## src/rtl/sequence_pkg.sv

```systemverilog
// Shared definitions for the VeriRISC sequence controller: opcode encodings,
// the phase/state encoding and the opcode classification helper.
package sequence_pkg;

    localparam logic [2:0] HLT = 3'd0;
    localparam logic [2:0] SKZ = 3'd1;
    localparam logic [2:0] ADD = 3'd2;
    localparam logic [2:0] AND = 3'd3;
    localparam logic [2:0] XOR = 3'd4;
    localparam logic [2:0] LDA = 3'd5;
    localparam logic [2:0] STO = 3'd6;
    localparam logic [2:0] JMP = 3'd7;

    // P0..P7 share their encoding with the phase number so phase can be sliced off
    typedef enum logic [3:0] {
        P0     = 4'd0,
        P1     = 4'd1,
        P2     = 4'd2,
        P3     = 4'd3,
        P4     = 4'd4,
        P5     = 4'd5,
        P6     = 4'd6,
        P7     = 4'd7,
        WAIT   = 4'd8,
        HALTED = 4'd9
    } state_e;

    function automatic logic is_aluop(input logic [2:0] op);
        return (op == ADD) || (op == AND) || (op == XOR) || (op == LDA);
    endfunction

endpackage

```

## src/rtl/sequence_controller.sv

```systemverilog
// VeriRISC instruction sequencer: steps each instruction through eight phases,
// with single-step parking, a sticky halt and a retired-instruction counter.
module sequence_controller
    import sequence_pkg::*;
#(
    parameter int OP_W  = 3,
    parameter int CNT_W = 16
) (
    input  logic             clk,
    input  logic             rst,
    input  logic [OP_W-1:0]  opcode,
    input  logic             zero,
    input  logic             step_mode,
    input  logic             step_req,
    output logic             sel,
    output logic             rd,
    output logic             ld_ir,
    output logic             inc_pc,
    output logic             halt,
    output logic             ld_pc,
    output logic             data_e,
    output logic             ld_ac,
    output logic             wr,
    output logic [2:0]       phase,
    output logic             waiting,
    output logic [CNT_W-1:0] instr_count
);

    state_e           state_q, state_d;
    logic [CNT_W-1:0] count_q, count_d;
    logic             retire;
    logic             aluOp, skzTaken, isHlt, isSto, isJmp;

    assign aluOp    = is_aluop(opcode);
    assign isHlt    = (opcode == HLT);
    assign isSto    = (opcode == STO);
    assign isJmp    = (opcode == JMP);
    assign skzTaken = (opcode == SKZ) && zero;

    // Next-state selection; retire marks the edge on which an instruction completes
    always_comb begin
        state_d = state_q;
        retire  = 1'b0;
        case (state_q)
            P0:      state_d = step_mode ? WAIT : P1;
            P1:      state_d = P2;
            P2:      state_d = P3;
            P3:      state_d = P4;
            P4: begin
                if (isHlt) begin
                    state_d = HALTED;
                    retire  = 1'b1;
                end else begin
                    state_d = P5;
                end
            end
            P5:      state_d = P6;
            P6:      state_d = P7;
            P7: begin
                state_d = step_mode ? WAIT : P0;
                retire  = 1'b1;
            end
            // Fetch address is already on the bus while parked, so resume at P1
            WAIT:    state_d = (step_req || !step_mode) ? P1 : WAIT;
            HALTED:  state_d = HALTED;
            default: state_d = P0;
        endcase
    end

    assign count_d = retire ? count_q + CNT_W'(1) : count_q;

    always_ff @(posedge clk) begin
        if (rst) begin
            state_q <= P0;
            count_q <= '0;
        end else begin
            state_q <= state_d;
            count_q <= count_d;
        end
    end

    // Strobes decode from the registered phase plus the live opcode/zero inputs
    always_comb begin
        sel     = 1'b0;
        rd      = 1'b0;
        ld_ir   = 1'b0;
        inc_pc  = 1'b0;
        halt    = 1'b0;
        ld_pc   = 1'b0;
        data_e  = 1'b0;
        ld_ac   = 1'b0;
        wr      = 1'b0;
        waiting = 1'b0;
        phase   = 3'(state_q);
        case (state_q)
            P0:      sel = 1'b1;
            P1: begin
                sel = 1'b1;
                rd  = 1'b1;
            end
            P2, P3: begin
                sel   = 1'b1;
                rd    = 1'b1;
                ld_ir = 1'b1;
            end
            P4: begin
                inc_pc = 1'b1;
                halt   = isHlt;
            end
            P5:      rd = aluOp;
            P6: begin
                rd     = aluOp;
                inc_pc = skzTaken;
                ld_pc  = isJmp;
                data_e = isSto;
            end
            P7: begin
                rd     = aluOp;
                ld_ac  = aluOp;
                ld_pc  = isJmp;
                wr     = isSto;
                data_e = isSto;
            end
            WAIT: begin
                sel     = 1'b1;
                waiting = 1'b1;
                phase   = 3'd0;
            end
            HALTED: begin
                halt  = 1'b1;
                phase = 3'd4;
            end
            default: phase = 3'd0;
        endcase
    end

    assign instr_count = count_q;

endmodule

```

## config.mk

```make
export PLATFORM = ihp-sg13g2
export DESIGN_NAME = sequence_controller
export DESIGN_NICKNAME = d
export VERILOG_FILES = /design/src/rtl/sequence_pkg.sv /design/src/rtl/sequence_controller.sv
export SDC_FILE = /design/constraint.sdc
export NUM_CORES = 1
export LEC_CHECK = 0
export ABC_AREA = 0
export BUFFER_PORTS_ARGS = -buffer_cell sg13g2_buf_2
export CORE_MARGIN = 20
export CORE_UTILIZATION = 24
export CTS_BUF_LIST = sg13g2_buf_16
export CTS_CLUSTER_DIAMETER = 40
export DETAILED_ROUTE_END_ITERATION = 10
export PLACE_DENSITY = 0.42
export SLEW_MARGIN = 5
export SYNTH_ARGS = -nofsm -noshare
export SYNTH_HDL_FRONTEND = slang
export SYNTH_SLANG_ARGS = --single-unit
```

## constraint.sdc

```tcl
create_clock -name clk -period 1.6 [get_ports clk]
set_clock_uncertainty 0.15 [all_clocks]
set_input_delay 0.32 -clock clk [delete_from_list [all_inputs] [get_ports clk]]
set_output_delay 0.32 -clock clk [all_outputs]
set_load 0.01 [all_outputs]
```

---- After elaboration in Yosys (flattened, before gate mapping) ----
Index checks and enable logic that the tools add are counted.
operators by class
  muxes and demuxes ....................... 18
  equal/unequal tests ..................... 16
  reduce and logical (&&, ||, !) cells .... 14
  add/subtract/negate cells ............... 1
operators by type and width
  operator                                                          count
  4-bit case mux with 10 select lines                               1
  16-bit by 1-bit adder with 16-bit output (second input constant)  1
  4-bit by 3-bit == test with 1-bit output (second input constant)  4
  4-bit two-way mux                                                 4
  3-bit == test (second input constant)                             4
  4-bit by 2-bit == test with 1-bit output (second input constant)  2
  4-bit == test (second input constant)                             2
  1-bit two-way mux                                                 8
  1-bit case mux with 2 select lines                                4
  8-bit OR reduction                                                1
  3-bit by 2-bit == test with 1-bit output (second input constant)  2
  3-bit case mux with 2 select lines                                1
  3-bit OR reduction                                                2
  5-bit OR reduction                                                1
  4-bit by 1-bit == test with 1-bit output (second input constant)  1
  4-bit zero test                                                   1
  1-bit logical OR                                                  4
  2-bit OR reduction                                                2
  3-bit by 1-bit == test with 1-bit output (second input constant)  1
  3-bit zero test                                                   1
  1-bit logical AND                                                 1
  1-bit zero test                                                   1
storage, ports and cells
  output and inout port bits .............. 29
  flip-flop bits (word level) ............. 20
  bits of input ports ..................... 8
  logic and storage cells ................. 51

---- Logic depth before layout (Yosys ltp) ----
Gate-level depths: netlist of run 1.
  depth after elaboration ................. 5
  mapped depth ............................ 7

---- Worst setup path after synthesis of run 1 ----
No wires, ideal clock.
  path type ............................... input to register
  from .................................... in opcode[1]
  to ...................................... reg count_q[5] (netlist: instr_count[5])
  setup slack ............................. 0.103 ns
  data required time ...................... 1.324 ns
  data arrival time ....................... 1.221 ns
  stages .................................. 6
  setup time .............................. 0.126 ns
  path through ............................ nor3_1 > nand4_1 > a21o_1 > buf_4 > or3_1 > a21oi_1
on the way
  word-level cells in the longest chain between the ends .. 3
ends and longest elaborated chain
  item                                line                       text
  start, declared                     sequence_controller.sv:11  input logic [OP_W-1:0] opcode,
  3-bit zero test                     sequence_controller.sv:35  assign isHlt = (opcode == HLT);
  1-bit two-way mux                   sequence_controller.sv:50  if (isHlt) begin
  1-bit case mux with 2 select lines  sequence_controller.sv:44  case (state_q)
  end signal, assigned                sequence_controller.sv:78  count_q <= count_d;
  end, declared                       sequence_controller.sv:30  logic [CNT_W-1:0] count_q, count_d;
No other way between the ends.
A chain may end at the register's enable or synchronous reset.

---- Worst setup path in the final report of run 1 ----
  from .................................... in opcode[2]
  to ...................................... out halt
on the way
  word-level cells in the longest chain between the ends .. 2
ends and longest elaborated chain
  item                                line                       text
  3-bit zero test                     sequence_controller.sv:35
  1-bit case mux with 2 select lines  sequence_controller.sv:95  case (state_q)
  end, declared                       sequence_controller.sv:19  output logic halt,
No other way between the ends.

==> out/qor.csv, run 1 <==
metric,value,unit
drt_drc_violations_left,0,
cts_resized,0,
max-vdd-ir-drop,6.369,mV
io_buffers,36,
drv_fanout,0,
sequentialPowerShare,48.4,%
wl_per_cell,21.63,um
drive_above_1_share,20.18,%
core,9163,um^2
cts_root_buf,buf_16,
cpPeakStageDelay,0.12,ns
place_congestion,0.5326,
slew_headroom,93.55,%
cp_cell_sequence,"buf_2, nor3_2, buf_1, nand3_1, o21ai_1, nor2b_1, buf_2",
clockBufferDepth,2,
status,"complete, no violations",
synth_area,2277,um^2
cp.required,1.13,ns
p_sw_share,17.01,%
routed_wl,4824,um
synth.avg_cell_area,14.60,um^2
grt.overflow.total,0,
htree_levels,2,
post_synth_num_cell_types,27,
fin_nets,233,
drt_iter0_drc,23,
clkSinkCount,20,
power_density,484.8,nW/um^2
critical_path_class,in2out,
place_hpwl,3993,um
post-cts-setup-buffers,0,
cp-end-kind,primary output,
timing.max_cap.violations,0,
firstDrtPassIters,4,
rows,25,
crit_slowest_cell,buf_1,
setup_viol,0,
syn_to_final_growth,31.63,%
diodes,0,
clkLatencyLatePin,0.13,ns
placed_cell_area,2763,um^2
cp-start-kind,input pin,
grt_pass1_vias,1184,
final_area,2997,um^2
nWellTaps,0,
hp-class,reg2reg,
grt_max_degree,9,
mostFrequentLayoutCells,"37 x buf_2, 22 x nor2_1, 20 x dfrbpq_1, 20 x tiehi, 15 x buf_1",
final_antenna_net_count,0,
pwr-share-comb,9.6,%
pin_count,37,
slew_violations,0,
post-route-period-util,90.07,%
yosysWarningCount,1,
seq_area_frac_synth,43.03,%
grt_use_total,3.581,%
power.switching,0.2472,mW
p_leak,396.0,nW
final_hold_viol_count,0,
die_x,137.4,um
fin_crit,1.441,ns
synth_flop_cell,dfrbpq_1,
start_util,24.85,%
hold_buffers,0,
worst-path-buf-inv,3,
path_clk_slew,0.02,ns
cts_tree,done,
antenna_found_initial,0,
layout_commonest_cell,buf_2,
vias,1173,
cp_common_cell,buf_2,
fin_setup_tns,0,ns
vias_per_cell,5.260,
p_clk_share,42.0,%
crit_fanout,4,
grt_pass1_wl,7488,um
rsz0062_at_grt,no,
tightest_slew,0.1618,ns
die_h,137.4,um
max_freq,693.9,MHz
worstPathArrival,0.97,ns
ys_ff_latch,20,
cts_buffers,5,
die_area,18880,um^2
p_int,1.205,mW
worst_path_dominant_cell_family,buffers and inverters,
syn-instance-count,156,
[per-stage QoR]
step | worst slack [ns] | power [mW] | cells | hold WS [ns] | utilization, %
after floorplan | 0.1025 | 0.7968 | 175 | 0.1743 | -
after global placement | 0.04166 | 0.8506 | 218 | 0.1668 | 30.16
after detailed placement | 0.01529 | 0.8499 | 218 | 0.1749 | 30.16
after CTS | 0.08533 | 1.468 | 223 | 0.1810 | 32.63
after global routing | 0.04731 | 1.502 | 223 | 0.1987 | 32.71
final | 0.1589 | 1.453 | 223 | 0.1784 | 32.71
[Yosys cell counts (2+ instances only)]
library cell   n  area (um^2)
nor2_1        22        159.7
dfrbpq_1      20        979.8
a21oi_1       14        127.0
nand2_1       11        79.83
nand3_1       10        90.72
o21ai_1       10        90.72
nor2b_1        9        81.65
inv_1          7        38.10
buf_1          6        43.55
nand4_1        6        65.32
nor3_1         6        54.43
and2_1         5        45.36
mux2_1         5        90.72
or3_1          5        63.50
xnor2_1        4        58.06
a21o_1         2        25.40
and4_1         2        29.03
buf_4          2        29.03
or2_1          2        18.14
[state kept, by name (all words and copies together) (netlist names)]
| signal | cells |
|---|---|
| instr_count | 16 |
| state_q | 4 |
[power by group through the flow]
stage	registers, mW	clock network (mW)	logic (mW)
global placement	0.709	0	0.142
global route	0.705	0.639	0.158
floorplan	0.702	0	0.0943
CTS	0.704	0.623	0.142
detailed placement	0.709	0	0.141
finish	0.704	0.610	0.140
[path summary, 6_finish.rpt]
kind / startpoint / to / slack, ns / cells after the start
setup / recovery: opcode[2] / halt / 0.16 / 7
setup reg to reg: state_q[2] / instr_count[6] / 0.22 / 7
hold / removal: instr_count[14] / instr_count[14] / 0.18 / 2
hold reg to reg: instr_count[14] / instr_count[14] / 0.18 / 2
[per-layer routing]
layer   track usage, %  vias up  routed length, um
Metal1               -      663                  -
Metal2           8.950      506               2619
Metal3           5.759        4               2184
Metal5               0        -                  0
Metal4               0        0                 21
[worst min-delay path, stage by stage, from the launching register on]
cell      delay (ns)
dfrbpq_1        0.19
xnor2_1         0.08
nor2_1          0.03
[layout make-up]
cell class	count	area, um^2
Fill cell	626	6165
Inverter	7	38.10
Sequential cell	20	979.8
Tie cell	20	145.2
Multi-Input combinational cell	119	1163
Timing Repair Buffer	52	444.5
Clock buffer	5	226.8
[kinds of logic after synthesis]
kind of cell / Yosys count / share of synthesized area, %
AO/OA/AOI/OAI: 27 / 11.31
multiplexers: 5 / 3.984
other: 1 / 0.3187
AND/OR/NAND/NOR: 82 / 32.27
XOR/XNOR: 5 / 3.187
flip-flops: 20 / 43.03
buffers and inverters: 16 / 5.896
Power figures use the tool's default switching activity.
==> run 2, diff against run 1 <==
--- a/config.mk
+++ b/config.mk
@@ -9,7 +9,6 @@
 export BUFFER_PORTS_ARGS = -buffer_cell sg13g2_buf_2
 export CORE_MARGIN = 20
 export CORE_UTILIZATION = 24
-export CTS_BUF_LIST = sg13g2_buf_16
 export CTS_CLUSTER_DIAMETER = 40
 export DETAILED_ROUTE_END_ITERATION = 10
 export PLACE_DENSITY = 0.42
==> out/qor.csv, run 2 (synthesis results as in run 1) <==
metric,value,unit
status,"complete, no violations",
fin_setup_tns,0,ns
final_hold_viol_count,0,
firstDrtPassIters,4,
p_sw_share,18.62,%
mostFrequentLayoutCells,"37 x buf_2, 22 x nor2_1, 20 x dfrbpq_1, 20 x tiehi, 15 x buf_1",
grt_pass1_wl,7452,um
pre_cts_ws,0.01529,ns
drt_drc_violations_left,0,
clockBufferDepth,2,
stdcell_count,223,
final_area,2845,um^2
timing.hold.ws,0.1688,ns
vias_per_cell,5.197,
wl_per_cell,21.55,um
htree_levels,2,
pwr-share-comb,13.2,%
die_x,137.4,um
core,9163,um^2
drt_iter0_drc,26,
post-cts-setup-buffers,0,
pin_count,37,
vias,1159,
final_antenna_net_count,0,
cts_root_buf,buf_4,
cp-start-kind,flip-flop,
nWellTaps,0,
slew_violations,0,
final_util,31.05,%
drive_above_1_share,20.63,%
post-route-period-util,92.51,%
hold_start,rst,
finalPower,1.061,mW
grt_pass1_vias,1180,
routed_wl,4806,um
rows,25,
hp-class,in2reg,
setup_viol,0,
p_int,0.8631,mW
cts_tree,done,
place_congestion,0.5326,
grt_use_total,3.565,%
max_freq,675.6,MHz
grt_max_degree,9,
timing.max_cap.violations,0,
power_density,373.0,nW/um^2
fin_crit,1.480,ns
slew_headroom,93.55,%
path_clk_slew,0.04,ns
cts_resized,0,
start_util,24.85,%
drv_fanout,0,
reg2reg_from,state_q[2],
grt.overflow.total,0,
placed_cell_area,2763,um^2
cts_buffers,5,
setup_slack,0.1199,ns
hold_buffers,0,
antenna_found_initial,0,
power.switching,0.1975,mW
die_area,18880,um^2
critical_path_class,reg2out,
critical_path.startpoint,state_q[1],
clkSinkCount,20,
layout_commonest_cell,buf_2,
die_h,137.4,um
rsz0062_at_grt,no,
cp-end-kind,primary output,
syn_to_final_growth,24.94,%
diodes,0,
sequentialPowerShare,66.0,%
r2r_slack,0.21,ns
worstPathArrival,1.01,ns
clkLatencyLatePin,0.19,ns
fin_nets,233,
cp.required,1.13,ns
largest_reg_flops,16,
p_clk_share,20.7,%
io_buffers,36,
tightest_slew,0.1618,ns
place_inst,218,
place_hpwl,3993,um
p_leak,399.9,nW
crit_fanout,8,
max-vdd-ir-drop,3.129,mV
[run 2: cell types whose count changed in the layout (fill, tap and decap cells not counted)]
| cell | change |
|---|---|
| buf_16 | -5 |
| inv_2 | +1 |
| buf_4 | +5 |
| inv_1 | -1 |
[run 2: final timing paths]
kind                          end  depth (start not counted)
hold reg to reg   instr_count[14]                          2
hold / removal         state_q[0]                          2
setup reg to reg   instr_count[6]                          7
setup / recovery           inc_pc                          5
[run 2: worst max-delay path: stages (launching register included)]
cell and delay [ns]:
dfrbpq_1 0.20, buf_1 0.16, nor2b_1 0.18, nand2_1 0.08, o21ai_1 0.09, buf_2 0.11
[run 2: metal layers]
layer / vias up / routed length (um) / GRT usage [%]
Metal3: 4 / 2185 / 5.814
Metal4: 0 / 28 / 0
Metal1: 661 / - / -
Metal2: 494 / 2592 / 8.803
Metal5: - / 0 / 0
[run 2: power by group through the flow]
stage	Combinational, mW	Clock (mW)	Sequential (mW)
CTS	0.142	0.232	0.700
finish	0.141	0.220	0.700
detailed placement	0.141	0	0.709
floorplan	0.0943	0	0.702
global route	0.159	0.248	0.701
global placement	0.142	0	0.709
[run 2: layout make-up]
cell class              count  area, um^2
multi-input cells         119        1163
inverters                   7       39.92
repair buffers             52       444.5
clock buffers               5       72.58
flip-flops and latches     20       979.8
fillers                   641        6318
tie cells                  20       145.2
==> run 3, diff against run 2 <==
--- a/config.mk
+++ b/config.mk
@@ -11,7 +11,9 @@
 export CORE_UTILIZATION = 24
 export CTS_CLUSTER_DIAMETER = 40
 export DETAILED_ROUTE_END_ITERATION = 10
+export GPL_TIMING_DRIVEN = 0
 export PLACE_DENSITY = 0.42
+export SETUP_SLACK_MARGIN = 0.2
 export SLEW_MARGIN = 5
 export SYNTH_ARGS = -nofsm -noshare
 export SYNTH_HDL_FRONTEND = slang
==> out/qor.csv, run 3 (synthesis results as in run 1) <==
metric,value,unit
clkSinkCount,20,
cts_tree,done,
timing.hold.ws,0.1833,ns
setup_viol,0,
cp-endpoint,halt,
mostFrequentLayoutCells,"42 x buf_2, 29 x buf_1, 20 x tiehi",
grt_pass1_vias,1318,
fin_nets,271,
grt.overflow.total,0,
r2r_slack,0.06,ns
rsz0062_at_grt,yes,
max_freq,635.6,MHz
r2r-end,instr_count[5],
p_leak,368.0,nW
vias,1320,
pre_cts_ws,-0.2733,ns
final_hold_viol_count,0,
worstPathArrival,1.10,ns
grt_max_degree,9,
routed_wl,5572,um
cts_buffers,5,
reg2reg_depth,10,
fin_crit,1.573,ns
diodes,0,
finalPower,1.159,mW
critical_path_class,reg2out,
hold_buffers,0,
vias_per_cell,5.057,
cp-start-kind,flip-flop,
core,9163,um^2
drt_iter0_drc,47,
max-vdd-ir-drop,1.920,mV
place_hpwl,3972,um
cts_root_buf,buf_4,
place_inst,219,
wl_per_cell,21.35,um
start_util,24.85,%
stdcell_count,261,
setup_slack,0.02664,ns
place_congestion,0.5380,
pin_count,37,
io_buffers,36,
slew_headroom,91.92,%
final_antenna_net_count,0,
die_area,18880,um^2
crit_fanout,7,
syn_to_final_growth,58.72,%
die_h,137.4,um
largest_reg_flops,16,
timing.max_cap.violations,0,
cp.required,1.13,ns
tightest_slew,0.2027,ns
reg2reg_from,state_q[2],
status,"complete, no violations",
final_area,3614,um^2
htree_levels,2,
antenna_found_initial,0,
path_clk_slew,0.04,ns
rows,25,
drt_drc_violations_left,0,
slew_violations,0,
critical_path.startpoint,state_q[2],
drive_above_1_share,35.25,%
final_util,39.45,%
firstDrtPassIters,4,
cp-end-kind,primary output,
fin_setup_tns,0,ns
die_x,137.4,um
hp-class,reg2reg,
grt_pass1_wl,8229,um
power_density,320.6,nW/um^2
layout_commonest_cell,buf_2,
nWellTaps,0,
clockBufferDepth,2,
placed_cell_area,2807,um^2
clkLatencyLatePin,0.19,ns
drv_fanout,0,
post-route-period-util,98.33,%
grt_use_total,3.903,%
==> run 3: timing repair <==
action | in CTS | in global routing
setup endpoints to repair | 28 | 30
pin swaps | 27 | 18
setup buffers | 25 | 12
resized for setup | 31 | 41
==> run 3: layout make-up <==
type,instances,area [um^2]
fillers,606,5548
multi-input cells,119,1256
repair buffers,81,985.2
flip-flops and latches,20,983.4
tie cells,20,145.2
plain buffers,9,132.5
clock buffers,5,72.58
inverters,7,39.92
==> run 3: critical path, cell delays in order, from the launching register on <==
cell and delay, ns:
dfrbpq_1 0.19, buf_8 0.08, buf_16 0.06, nor2b_2 0.16, buf_1 0.10, nand3_1 0.07, o21ai_1 0.05, nor2b_1 0.11
buf_2 0.10
==> run 3: where the power goes <==
part	internal [mW]	total (mW)	switching, mW
clock	0.115	0.225	0.110
combinational	0.127	0.236	0.108
sequential	0.693	0.698	0.00497
==> run 3: worst min-delay path by stage <==
stage                    start         endpoint  slack (ns)  depth (start not counted)
2_1_floorplan   instr_count[6]   instr_count[6]        0.17                          2
3_3_place_gp   instr_count[12]  instr_count[12]        0.18                          2
3_5_place_dp    instr_count[6]   instr_count[6]        0.17                          2
4_1_cts              step_mode       state_q[3]        0.17                          3
5_1_grt              step_mode       state_q[3]        0.19                          3
6_report        instr_count[6]   instr_count[6]        0.18                          2
==> run 3: routing by layer <==
layer   wire length (um)  vias to the layer above  GRT usage [%]
Metal1                 -                      739              -
Metal2              3128                      571          10.03
Metal3              2390                       10          6.072
Metal4                53                        0              0
Metal5                 0                        -              0
